[src/rtl/mem_store_buf.sv]
// Store write buffer in front of a single-port data memory. Loads win the port, buffered stores drain in idle cycles.
// Load data is combinational. Forwarding is youngest-first. o_st_ready drops when full; o_ld_ready drops only on a forced drain.
module mem_store_buf #(
  parameter int p_WORD_LEN     = 16,
  parameter int p_ADDR_LEN     = 10,
  parameter int p_DEPTH        = 4,
  parameter int p_STARVE_LIMIT = 8
) (
  input  logic                         i_clk,
  input  logic                         i_rst,
  input  logic                         i_st_valid,
  input  logic [p_ADDR_LEN-1:0]        i_st_addr,
  input  logic [p_WORD_LEN-1:0]        i_st_data,
  output logic                         o_st_ready,
  input  logic                         i_ld_valid,
  input  logic [p_ADDR_LEN-1:0]        i_ld_addr,
  output logic                         o_ld_ready,
  output logic [p_WORD_LEN-1:0]        o_ld_data,
  output logic [p_ADDR_LEN-1:0]        o_mem_addr,
  output logic                         o_mem_wr_en,
  output logic [p_WORD_LEN-1:0]        o_mem_wr_data,
  input  logic [p_WORD_LEN-1:0]        i_mem_rd_data,
  output logic [$clog2(p_DEPTH):0]     o_count,
  output logic                         o_empty,
  output logic                         o_full
);

  localparam int P_PTR = $clog2(p_DEPTH);
  localparam int P_CNT = P_PTR + 1;
  localparam int P_SC  = $clog2(p_STARVE_LIMIT + 1);

  logic [p_ADDR_LEN-1:0] addr_q [p_DEPTH];
  logic [p_WORD_LEN-1:0] data_q [p_DEPTH];
  logic [P_PTR-1:0]      head_q;
  logic [P_PTR-1:0]      tail_q;
  logic [P_CNT-1:0]      count_q;
  logic [P_SC-1:0]       starve_q;

  logic                  empty;
  logic                  full;
  logic                  force_drain;
  logic                  drain;
  logic                  push;
  logic [P_PTR-1:0]      idx;
  logic [p_WORD_LEN-1:0] fwd_data;

  assign empty       = (count_q == '0);
  assign full        = (count_q == P_CNT'(p_DEPTH));
  assign force_drain = (starve_q == P_SC'(p_STARVE_LIMIT)) && !empty;
  assign drain       = !empty && (!i_ld_valid || force_drain);
  assign push        = i_st_valid && !full;

  assign o_st_ready    = !full;
  assign o_ld_ready    = !(i_ld_valid && force_drain);
  assign o_mem_wr_en   = drain;
  assign o_mem_wr_data = data_q[head_q];
  assign o_mem_addr    = drain ? addr_q[head_q] : i_ld_addr;
  assign o_ld_data     = fwd_data;
  assign o_count       = count_q;
  assign o_empty       = empty;
  assign o_full        = full;

  // Walk oldest to youngest so the last match is the most recent store.
  always_comb begin
    fwd_data = i_mem_rd_data;
    idx      = head_q;
    for (int i = 0; i < p_DEPTH; i++) begin
      idx = head_q + P_PTR'(i);
      if ((P_CNT'(i) < count_q) && (addr_q[idx] == i_ld_addr)) begin
        fwd_data = data_q[idx];
      end
    end
  end

  always_ff @(posedge i_clk or posedge i_rst) begin
    if (i_rst) begin
      head_q   <= '0;
      tail_q   <= '0;
      count_q  <= '0;
      starve_q <= '0;
    end else begin
      if (push) tail_q <= tail_q + 1'b1;
      if (drain) head_q <= head_q + 1'b1;
      case ({push, drain})
        2'b10:   count_q <= count_q + 1'b1;
        2'b01:   count_q <= count_q - 1'b1;
        default: count_q <= count_q;
      endcase
      // A non-empty buffer that did not drain must have lost the port to a load.
      if (drain || empty) begin
        starve_q <= '0;
      end else if (i_ld_valid && (starve_q != P_SC'(p_STARVE_LIMIT))) begin
        starve_q <= starve_q + 1'b1;
      end
    end
  end

  // Payload needs no reset: entries are only visible below count_q.
  always_ff @(posedge i_clk) begin
    if (push) begin
      addr_q[tail_q] <= i_st_addr;
      data_q[tail_q] <= i_st_data;
    end
  end

endmodule

[config.mk]
export PLATFORM = ihp-sg13g2
export DESIGN_NAME = mem_store_buf
export DESIGN_NICKNAME = d
export VERILOG_FILES = /design/src/rtl/mem_store_buf.sv
export SDC_FILE = /design/constraint.sdc
export NUM_CORES = 1
export LEC_CHECK = 0
export BUFFER_PORTS_ARGS = -buffer_cell sg13g2_buf_2
export CORE_MARGIN = 25
export CORE_UTILIZATION = 30
export DETAILED_ROUTE_END_ITERATION = 6
export HOLD_SLACK_MARGIN = 0.03
export SLEW_MARGIN = 20
export SYNTH_ARGS = -nofsm -noshare
export SYNTH_HDL_FRONTEND = slang
export SYNTH_SLANG_ARGS = --single-unit
[constraint.sdc]
create_clock -name i_clk -period 3.1 [get_ports i_clk]
set_input_delay 0.62 -clock i_clk [delete_from_list [all_inputs] [get_ports i_clk]]
set_output_delay 0.62 -clock i_clk [all_outputs]
set_load 0.01 [all_outputs]
==> run_results.csv, run 1 <==
group,metric,value,unit
die,start_util,30.8,%
synth,synth.most_common_cell,"mux2_1",
routing,first_pass_iters,4,
clocking,root_buffer,"buf_8",
critical_path,crit_arrival,2.29,ns
die,io_pins,106,
place,post_dp_cell_area,16500,um2
critical_path,cp_slowest_cell,"mux4_1",
timing,hold_viol,0,
global_routing,grt.overflow.total,0,
place,place_congestion,0.527,
critical_path,worstSetupStartpointType,"flip-flop",
critical_path,worst_path_largest_cell_delay,0.27,ns
synth,syn_area,15100,um2
place,place_inst,956,
critical_path,worstReg2RegStart,"o_count[0]",
layout,postLayoutCellArea,18200,um2
critical_path,cp-startpoint,"head_q[0]",
power_and_ir_drop,fin_total_pwr,10.0,mW
synth,ys_types,35,
synth,syn_avg_cell_area,20.4,um2
timing,fanout_violations,1,
die,die_area,75200,um2
status,violations,"max-fanout violations",
critical_path,r2r-end,"data_q[0][5]",
global_routing,grt_pass1_vias,6777,
die,core-area,49000,um2
place,hpwl,25.8,mm
critical_path,cp.required,2.48,ns
routing,vias,6140,
timing,drv_slew,0,
timing,fmax,344,MHz
global_routing,grt_max_degree,17,
synth,synth_area_leader_cell,"dfrbpq_1",
critical_path,critPathKind,"flip-flop to output port",
min_path,worst_hold_path_type,"flip-flop to flip-flop",
layout,drive_gt1_share,18.8,%
synth,synthTopCellsByCount,"mux2_1, dfrbpq_1, xnor2_1",
critical_path,cp-end-kind,"output port",
layout,diodes,0,
critical_path,cp_cell_sequence,"buf_4, buf_4, mux4_1, xor2_1, nor4_2, nand3b_1, buf_4, buf_1, a221oi_1, nor3_1, nand2b_1, buf_2",
flow_run,drv_cap,0,
die,die_h,274,um
critical_path,cp_max_fo,8,
power_and_ir_drop,peakVddDrop,4880,uV
timing,final.setup.tns,0,ns
die,nWellTaps,0,
layout,num-fill-cells,3071,
routing,wl,32.5,mm
layout,final_nets,1065,
synth,syn_inst,740,
critical_path,rrSetupSlack,0.96,ns
layout,stdcell_count,1020,
timing,skew,0.00436,ns
clocking,cts_buffers,49,
clocking,worstSkewPairLatency,0.37,ns
synth,synth_top_area_share,37.3,%
critical_path,r2r_cells,8,
clocking,path_clk_slew,0.02,ns
timing,rsz0062_at_grt,"false",
routing,route.detailed.drc,0,
global_routing,antenna_found_initial,0,
global_routing,grt_usage,5.65,%
min_path,hold_start,"starve_q[0]",
routing,final_antenna_net_count,0,
routing,routedWlPerCell,31.9,um
synth,ys_top_cells_by_area,"dfrbpq_1, mux2_1, mux4_1, xnor2_1, a221oi_1",
critical_path,cpMostUsedCell,"buf_4",
global_routing,grt_pass1_wl,49.1,mm
power_and_ir_drop,power.density,552,nW/um2
die,rows,58,
clocking,htree_levels,5,
synth,synth_seq_cells,115,
layout,area_growth,20.5,%
die,die_x,274,um
synth,synthFlopType,"dfrbpq_1",
critical_path,endpoint,"o_ld_data[5]",
place,io_buffers,105,
timing,slew_headroom,68.2,%
status,outcome,"finished with violations",
layout,final_core_util,37.1,%
clocking,cts_num_sinks,115,
clocking,cts_buffer_depth,3,
clocking,cts_tree,"built",
routing,avgViaCountPerCell,6.02,
timing,setup_ws,0.194,ns
synth,ys_warn_count,1,
timing,worst_pin_slew,0.798,ns
routing,first_iter_violations,239,
timing,fin_hold_ws,0.315,ns
place,pre_cts_slack,0.244,ns
timing,setup_viol,0,
power_and_ir_drop,power_leakage,2050,nW
timing,min_period,2.91,ns
timing,fin_crit_sh,93.7,%
synth,yosysSeqAreaShare,37.3,%
==> layer usage <==
layer   vias to the layer above  global-route usage (%)  wire [um]
Metal3                       60                    9.75      15000
Metal4                        4                       0        369
Metal5                        -                       0         21
Metal2                     2812                    13.2      17100
Metal1                     3264                       -          -
==> layout make-up <==
class | instances | area, um2 | share of cell area (%)
tie | 104 | 755 | 4.15
clock buffer | 49 | 1500 | 8.27
timing repair buffer | 185 | 1680 | 9.23
multi-input combinational | 537 | 8440 | 46.4
sequential | 115 | 5640 | 31.0
clock inverter | 13 | 70.8 | 0.389
inverter | 17 | 94.3 | 0.519
==> cell families (layout without fill, tap and decap cells) <==
group           Yosys count  after routing  synth area share [%]
mux                     288            288                  37.7
simple gates            137            137                  8.51
flops                   115            115                  37.3
buf+inv                  87            264                  6.85
compound gates           62             62                  4.74
xor+xnor                 50             50                  4.81
other cells               1            104                0.0481
==> power by group <==
| part | internal [mW] | switching (mW) |
|---|---|---|
| sequential | 3.03 | 0.448 |
| clock | 1.54 | 0.615 |
| combinational | 2.54 | 1.87 |
| total | 7.11 | 2.93 |
==> worst max-delay path, delay by kind of cell, from the launching register on <==
family          cells  cell delay (ns)
compound gates      1             0.20
flops               1             0.23
buf+inv             5             0.59
xor+xnor            1             0.12
mux                 1             0.27
simple gates        4             0.50
==> worst min-delay path by stage <==
stage / cells past startpoint / endpoint / slack, ns
global route: 1 / starve_q[0] / 0.33
CTS: 1 / starve_q[0] / 0.31
finish: 1 / starve_q[0] / 0.31
detailed placement: 1 / starve_q[0] / 0.31
global placement: 1 / tail_q[0] / 0.30
floorplan: 1 / starve_q[0] / 0.28
==> repair_timing <==
action                     CTS  global route
hold buffers                 0             0
setup buffers                2             0
pin swaps                    2             0
setup endpoints to repair   16            16
gates resized for setup      6            16
==> flip-flops by register name, summed over array words and instances, names as in the netlist <==
| register | flops |
|---|---|
| tail_q | 2 |
| o_count | 3 |
| starve_q | 4 |
| head_q | 2 |
| addr_q | 40 |
| data_q | 64 |
==> placed cells by master, fill, tap and decap left out, types with 5 or more instances in the layout <==
master    instances
a21oi_1          10
a221oi_1         18
a22oi_1          24
and2_1            5
and3_1           17
buf_1            53
buf_16           16
buf_2           121
buf_4             7
buf_8            37
dfrbpq_1        113
inv_1            29
mux2_1          264
mux4_1           23
nand2_1          12
nand2b_1         18
nand3_1           9
nand4_1           6
nor2_1           27
nor2b_1           8
nor3_1           18
o21ai_1           7
or2_1             5
tiehi           104
xnor2_1          46
No activity file was read; power rests on OpenSTA's default activity.
==> inputs of run 2 (changes only) <==
--- a/config.mk
+++ b/config.mk
@@ -5,6 +5,7 @@
 export SDC_FILE = /design/constraint.sdc
 export NUM_CORES = 1
 export LEC_CHECK = 0
+export ABC_AREA = 1
 export BUFFER_PORTS_ARGS = -buffer_cell sg13g2_buf_2
 export CORE_MARGIN = 25
 export CORE_UTILIZATION = 30
==> run 2 against run 1 <==
The flow still finishes with violations (max-fanout violations). Non-clock buffer count is 54 higher. Die area increased by 5.0%. Routed wire length increased by 20%. Combinational power about the same. Critical path type unchanged. Largest cell class unchanged.
==> run_results.csv, run 2 <==
group,metric,value,unit
status,violations,"max-fanout violations",
layout,final_cell_mix,"nand2_1, o21ai_1, inv_1",
power_and_ir_drop,peakVddDrop,9350,uV
timing,hold_viol,0,
timing,min_period,2.87,ns
layout,drive_gt1_share,13.8,%
die,die_h,281,um
critical_path,worst_path_largest_cell_delay,0.20,ns
timing,fanout_violations,1,
clocking,htree_levels,5,
timing,fin_hold_ws,0.271,ns
layout,final_core_util,37.4,%
place,hpwl,32.5,mm
global_routing,grt.overflow.total,0,
min_path,worst_hold_path_type,"flip-flop to flip-flop",
critical_path,worstSetupStartpointType,"flip-flop",
routing,final_antenna_net_count,0,
routing,first_pass_iters,4,
synth,synth_top_area_share,35.2,%
die,core-area,52300,um2
place,place_congestion,0.491,
clocking,cts_buffer_depth,3,
die,nWellTaps,0,
layout,area_growth,22.0,%
place,io_buffers,105,
routing,route.detailed.drc,0,
critical_path,rrSetupSlack,1.27,ns
routing,avgViaCountPerCell,5.46,
power_and_ir_drop,power_leakage,2130,nW
synth,syn_inst,1378,
routing,wl,38.9,mm
clocking,cts_num_sinks,115,
place,post_dp_cell_area,17700,um2
layout,regMostFlops,"data_q",
layout,final_common_cell,"nand2_1",
critical_path,cp_cell_sequence,"buf_8, buf_2, buf_8, o21ai_1, nand2_1, nand2_1, nor2_1, nor2_2, nand2_2, nor2_2, nand3_1, buf_8, buf_1, nand3_1, nand2_2, nand2_2, nand2_1, buf_2",
layout,diodes,0,
synth,synthTopCellsByCount,"nand2_1, o21ai_1, inv_1",
timing,setup_ws,0.233,ns
timing,slew_headroom,86.9,%
clocking,cts_tree,"built",
die,die_x,281,um
die,io_pins,106,
timing,setup_viol,0,
place,place_inst,1622,
die,rows,60,
critical_path,cp.required,2.48,ns
synth,syn_area,16000,um2
global_routing,grt_max_degree,17,
critical_path,cp_max_fo,8,
synth,synth_area_leader_cell,"dfrbpq_1",
synth,synth_seq_cells,115,
timing,skew,0.00901,ns
critical_path,critPathKind,"flip-flop to output port",
global_routing,grt_usage,6.37,%
die,start_util,30.6,%
critical_path,r2r-end,"addr_q[1][2]",
layout,stdcell_count,1694,
clocking,cts_buffers,49,
synth,ys_warn_count,1,
status,outcome,"finished with violations",
critical_path,r2r_cells,11,
synth,yosysSeqAreaShare,35.2,%
layout,postLayoutCellArea,19500,um2
routing,vias,9248,
routing,first_iter_violations,459,
timing,worst_pin_slew,0.328,ns
clocking,path_clk_slew,0.03,ns
flow_run,drv_cap,0,
critical_path,endpoint,"o_ld_data[10]",
synth,synth.most_common_cell,"nand2_1",
synth,syn_avg_cell_area,11.6,um2
timing,fin_crit_sh,92.5,%
place,pre_cts_slack,0.257,ns
global_routing,antenna_found_initial,0,
routing,routedWlPerCell,23.0,um
layout,final_nets,1739,
power_and_ir_drop,power.density,503,nW/um2
critical_path,cp_slowest_cell,"dfrbpq_2",
critical_path,cp-end-kind,"output port",
critical_path,crit_arrival,2.25,ns
critical_path,worstReg2RegStart,"o_count[1]",
timing,fmax,349,MHz
global_routing,grt_pass1_vias,9321,
layout,top_regs,"data_q x64, addr_q x40, starve_q x4",
synth,synthFlopType,"dfrbpq_1",
die,die_area,79000,um2
clocking,worstSkewPairLatency,0.37,ns
clocking,root_buffer,"buf_8",
layout,largest_register_ff_count,64,
synth,ys_types,29,
critical_path,cp-startpoint,"head_q[0]",
synth,ys_top_cells_by_area,"dfrbpq_1, nand2_1, o21ai_1, nor2_1, nand3_1",
timing,drv_slew,0,
global_routing,grt_pass1_wl,59.6,mm
run 2: timing repair:
action	CTS	global route
hold buffers	0	0
pin swaps	3	9
setup buffers	3	7
endpoints found under the setup margin	12	16
resized for setup	5	41
run 2: worst min-delay path by stage:
stage,slack (ns),depth (start not counted),to,startpoint
after CTS,0.27,1,starve_q[0],starve_q[0]
after global placement,0.26,1,starve_q[0],starve_q[0]
after detailed placement,0.26,1,starve_q[0],starve_q[0]
after floorplan,0.25,1,starve_q[0],starve_q[0]
final,0.27,1,starve_q[0],starve_q[0]
after global routing,0.30,2,data_q[2][13],data_q[2][13]
run 2: final cells by class:
cell class	count	area [um2]
flip-flops and latches	115	5640
inverters	144	800
repair buffers	239	2120
multi-input cells	1030	8640
clock buffers	49	1500
fillers	3508	32700
clock inverters	13	70.8
tie cells	104	755
run 2: metal layers:
metal / wire length [um] / share of wire, % / global-route usage (%) / vias up
Metal1: - / - / - / 4953
Metal5: 0 / 0 / 0 / -
Metal4: 944 / 2.4 / 0.0746 / 0
Metal3: 18500 / 48 / 11.1 / 143
Metal2: 19500 / 50 / 14.6 / 4152
run 2: through the flow:
step	setup TNS (ns)	total power, mW
3_3_place_gp	0	7.35
6_report	0	9.82
3_5_place_dp	0	7.47
5_1_grt	-0.00548	10.5
2_1_floorplan	0	6.34
4_1_cts	0	9.67
run 2: power by group:
group	switching, mW	total (mW)	internal, mW
clock network	0.622	2.16	1.54
registers	0.336	3.28	2.94
logic	2.79	4.39	1.60
run 2: cells by family (layout without fill, tap and decap cells):
| group | count (synthesis) | after routing | synth area share, % |
|---|---|---|---|
| flops | 115 | 115 | 35.2 |
| other cells | 1 | 104 | 0.0453 |
| compound gates | 286 | 286 | 16.5 |
| simple gates | 724 | 724 | 35.2 |
| xor+xnor | 19 | 19 | 1.72 |
| buf+inv | 232 | 445 | 11.2 |
| mux | 1 | 1 | 0.113 |
run 2: worst max-delay path: cells and delay by family, from the launching register on:
family,cells,cell delay [ns]
AND/OR/NAND/NOR,11,0.84
flip-flops,1,0.20
buffers and inverters,6,0.67
AO/OA/AOI/OAI,1,0.16
==> inputs of run 3 (changes only) <==
--- a/config.mk
+++ b/config.mk
@@ -7,10 +7,14 @@
 export LEC_CHECK = 0
 export ABC_AREA = 1
 export BUFFER_PORTS_ARGS = -buffer_cell sg13g2_buf_2
+export CAP_MARGIN = 20
+export CELL_PAD_IN_SITES_DETAIL_PLACEMENT = 0
+export CELL_PAD_IN_SITES_GLOBAL_PLACEMENT = 2
 export CORE_MARGIN = 25
 export CORE_UTILIZATION = 30
 export DETAILED_ROUTE_END_ITERATION = 6
 export HOLD_SLACK_MARGIN = 0.03
+export PLACE_DENSITY_LB_ADDON = 0.1
 export SLEW_MARGIN = 20
 export SYNTH_ARGS = -nofsm -noshare
 export SYNTH_HDL_FRONTEND = slang
==> run 3 against run 2 <==
The run still ends with max-fanout violations unresolved. Sequential power about the same. Clock skew is 0.0045 ns higher. Non-clock buffer count rose by 7. Critical path depth is 3 lower. Flip-flop and latch count did not move. Hold slack lost 0.0030 ns. Clock-buffer cell count is the same. Critical endpoint is now o_ld_data[12]. Largest cell class unchanged.
==> run_results.csv, run 3 (synthesized netlist as in run 2, its figures left out) <==
group,metric,value,unit
layout,top_regs,"data_q x64, addr_q x40, starve_q x4",
routing,final_antenna_net_count,0,
place,place_congestion,0.514,
critical_path,cpMostUsedCell,"nand2_1",
die,start_util,30.6,%
power_and_ir_drop,peakVddDrop,24400,uV
routing,wl,41.9,mm
global_routing,grt_usage,6.88,%
die,rows,60,
clocking,cts_buffer_depth,3,
global_routing,grt_pass1_vias,9513,
die,nWellTaps,0,
timing,hold_viol,0,
clocking,hold_buffers,0,
critical_path,cp_cell_sequence,"buf_1, xnor2_1, buf_2, buf_1, o21ai_1, nand2_1, nand2_1, nor3_2, nand2_1, nor3_2, buf_1, nor2_1, nand2_2, nand2_1, buf_2",
timing,min_period,2.87,ns
power_and_ir_drop,pwr-share-seq,33.4,%
die,core-area,52300,um2
global_routing,grt_max_degree,17,
routing,first_iter_violations,305,
power_and_ir_drop,power_leakage,2120,nW
layout,largest_register_ff_count,64,
timing,worst_pin_slew,0.431,ns
global_routing,grt_pass1_wl,61.8,mm
power_and_ir_drop,power.density,509,nW/um2
critical_path,cp.required,2.48,ns
critical_path,worstSetupStartpointType,"flip-flop",
power_and_ir_drop,power_frac_comb,44.4,%
die,die_h,281,um
timing,fin_hold_ws,0.268,ns
min_path,worst_hold_path_type,"flip-flop to flip-flop",
layout,final_cell_mix,"nand2_1, o21ai_1, inv_1",
status,violations,"max-fanout violations",
timing,fin_crit_sh,92.6,%
critical_path,cp_max_fo,8,
power_and_ir_drop,switchingPower,3.84,mW
die,io_pins,106,
critical_path,worst_path_largest_cell_delay,0.25,ns
clocking,path_clk_slew,0.03,ns
status,outcome,"finished with violations",
power_and_ir_drop,p_int,6.03,mW
timing,fanout_violations,1,
clocking,htree_levels,5,
place,io_buffers,105,
layout,regMostFlops,"data_q",
place,hpwl,35.3,mm
power_and_ir_drop,switching_share,38.9,%
timing,fmax,348,MHz
layout,area_growth,21.2,%
layout,final_nets,1746,
clocking,root_buffer,"buf_8",
global_routing,antenna_found_initial,0,
timing,skew,0.0135,ns
layout,diodes,0,
routing,avgViaCountPerCell,5.21,
clocking,worstSkewPairLatency,0.37,ns
power_and_ir_drop,p_clk_share,22.2,%
critical_path,cp_slowest_cell,"nor3_2",
timing,drv_slew,0,
routing,route.detailed.drc,0,
critical_path,cp-end-kind,"output port",
flow_run,drv_cap,0,
timing,slew_headroom,82.8,%
die,die_x,281,um
layout,drive_gt1_share,12.5,%
clocking,cts_num_sinks,115,
timing,final.setup.tns,0,ns
routing,first_pass_iters,4,
layout,final_common_cell,"nand2_1",
timing,setup_viol,0,
global_routing,grt.overflow.total,0,
critical_path,critPathKind,"flip-flop to output port",
clocking,cts_tree,"built",
timing,rsz0062_at_grt,"false",
layout,final_core_util,37.1,%
critical_path,crit_arrival,2.25,ns
power_and_ir_drop,fin_total_pwr,9.87,mW
die,die_area,79000,um2
critical_path,cp_top_family,"buffers and inverters",
critical_path,crit_buf_inv,5,
routing,routedWlPerCell,24.7,um
routing,vias,8862,
clocking,cts_buffers,49,
[run 3: changes by cell type in the layout (fill, tap and decap cells not counted), sizes merged]
cell	delta
buf	+7
[run 3: path summary, 6_finish.rpt]
| kind | cells past startpoint | start | to | slack (ns) |
|---|---|---|---|---|
| setup / recovery | 15 | head_q[0] | o_ld_data[12] | 0.23 |
| hold / removal | 1 | starve_q[0] | starve_q[0] | 0.27 |
| setup reg to reg | 11 | o_count[0] | data_q[2][6] | 1.09 |
| hold reg to reg | 1 | starve_q[0] | starve_q[0] | 0.27 |
| max in group asynchronous | 3 | i_rst | tail_q[0] | 2.19 |
| min in group asynchronous | 2 | i_rst | o_count[0] | 0.65 |
[run 3: metrics by stage]
step	worst slack, ns	std cells	area, um2
after CTS	0.0221	1685	19200
after floorplan	0.873	1481	16800
after detailed placement	0.265	1623	17600
after global placement	0.296	1623	17600
after global routing	0.00308	1701	19400
final	0.230	1701	19400
[run 3: repair_timing]
| item | in CTS | in global routing |
|---|---|---|
| resized for setup | 5 | 14 |
| setup buffers | 0 | 16 |
| pin swaps | 0 | 8 |
| endpoints found under the hold margin | 0 | 0 |
| endpoints found under the setup margin | 16 | 16 |
[run 3: layout make-up]
type | count | area (um2)
fill | 3592 | 32900
multi-input combinational | 1030 | 8570
sequential | 115 | 5640
timing repair buffer | 246 | 2060
clock buffer | 49 | 1500
inverter | 144 | 800
tie | 104 | 755
clock inverter | 13 | 70.8
[run 3: worst register-to-register path, stage delays in order, from the launching register on]
cell and delay (ns):
dfrbpq_1 0.22, nor2_1 0.09, inv_1 0.05, nor2_1 0.05
inv_1 0.05, nand2_1 0.18, inv_1 0.24, nand3_1 0.43
buf_1 0.22, buf_2 0.14, buf_1 0.12, o21ai_1 0.09
[run 3: layer usage]
layer,global-route usage [%],vias to the layer above,wire length (um)
Metal1,-,4970,-
Metal2,10.9,3852,15400
Metal3,16.0,40,26300
Metal4,0,0,208
Metal5,0,-,0
[run 3: power by group through the flow]
stage / combinational, mW / sequential [mW] / clock (mW)
2_1_floorplan: 3.18 / 3.15 / 0
3_3_place_gp: 4.30 / 3.31 / 0
3_5_place_dp: 4.32 / 3.33 / 0
4_1_cts: 4.34 / 3.32 / 2.23
5_1_grt: 5.02 / 3.38 / 2.32
6_report: 4.38 / 3.29 / 2.20
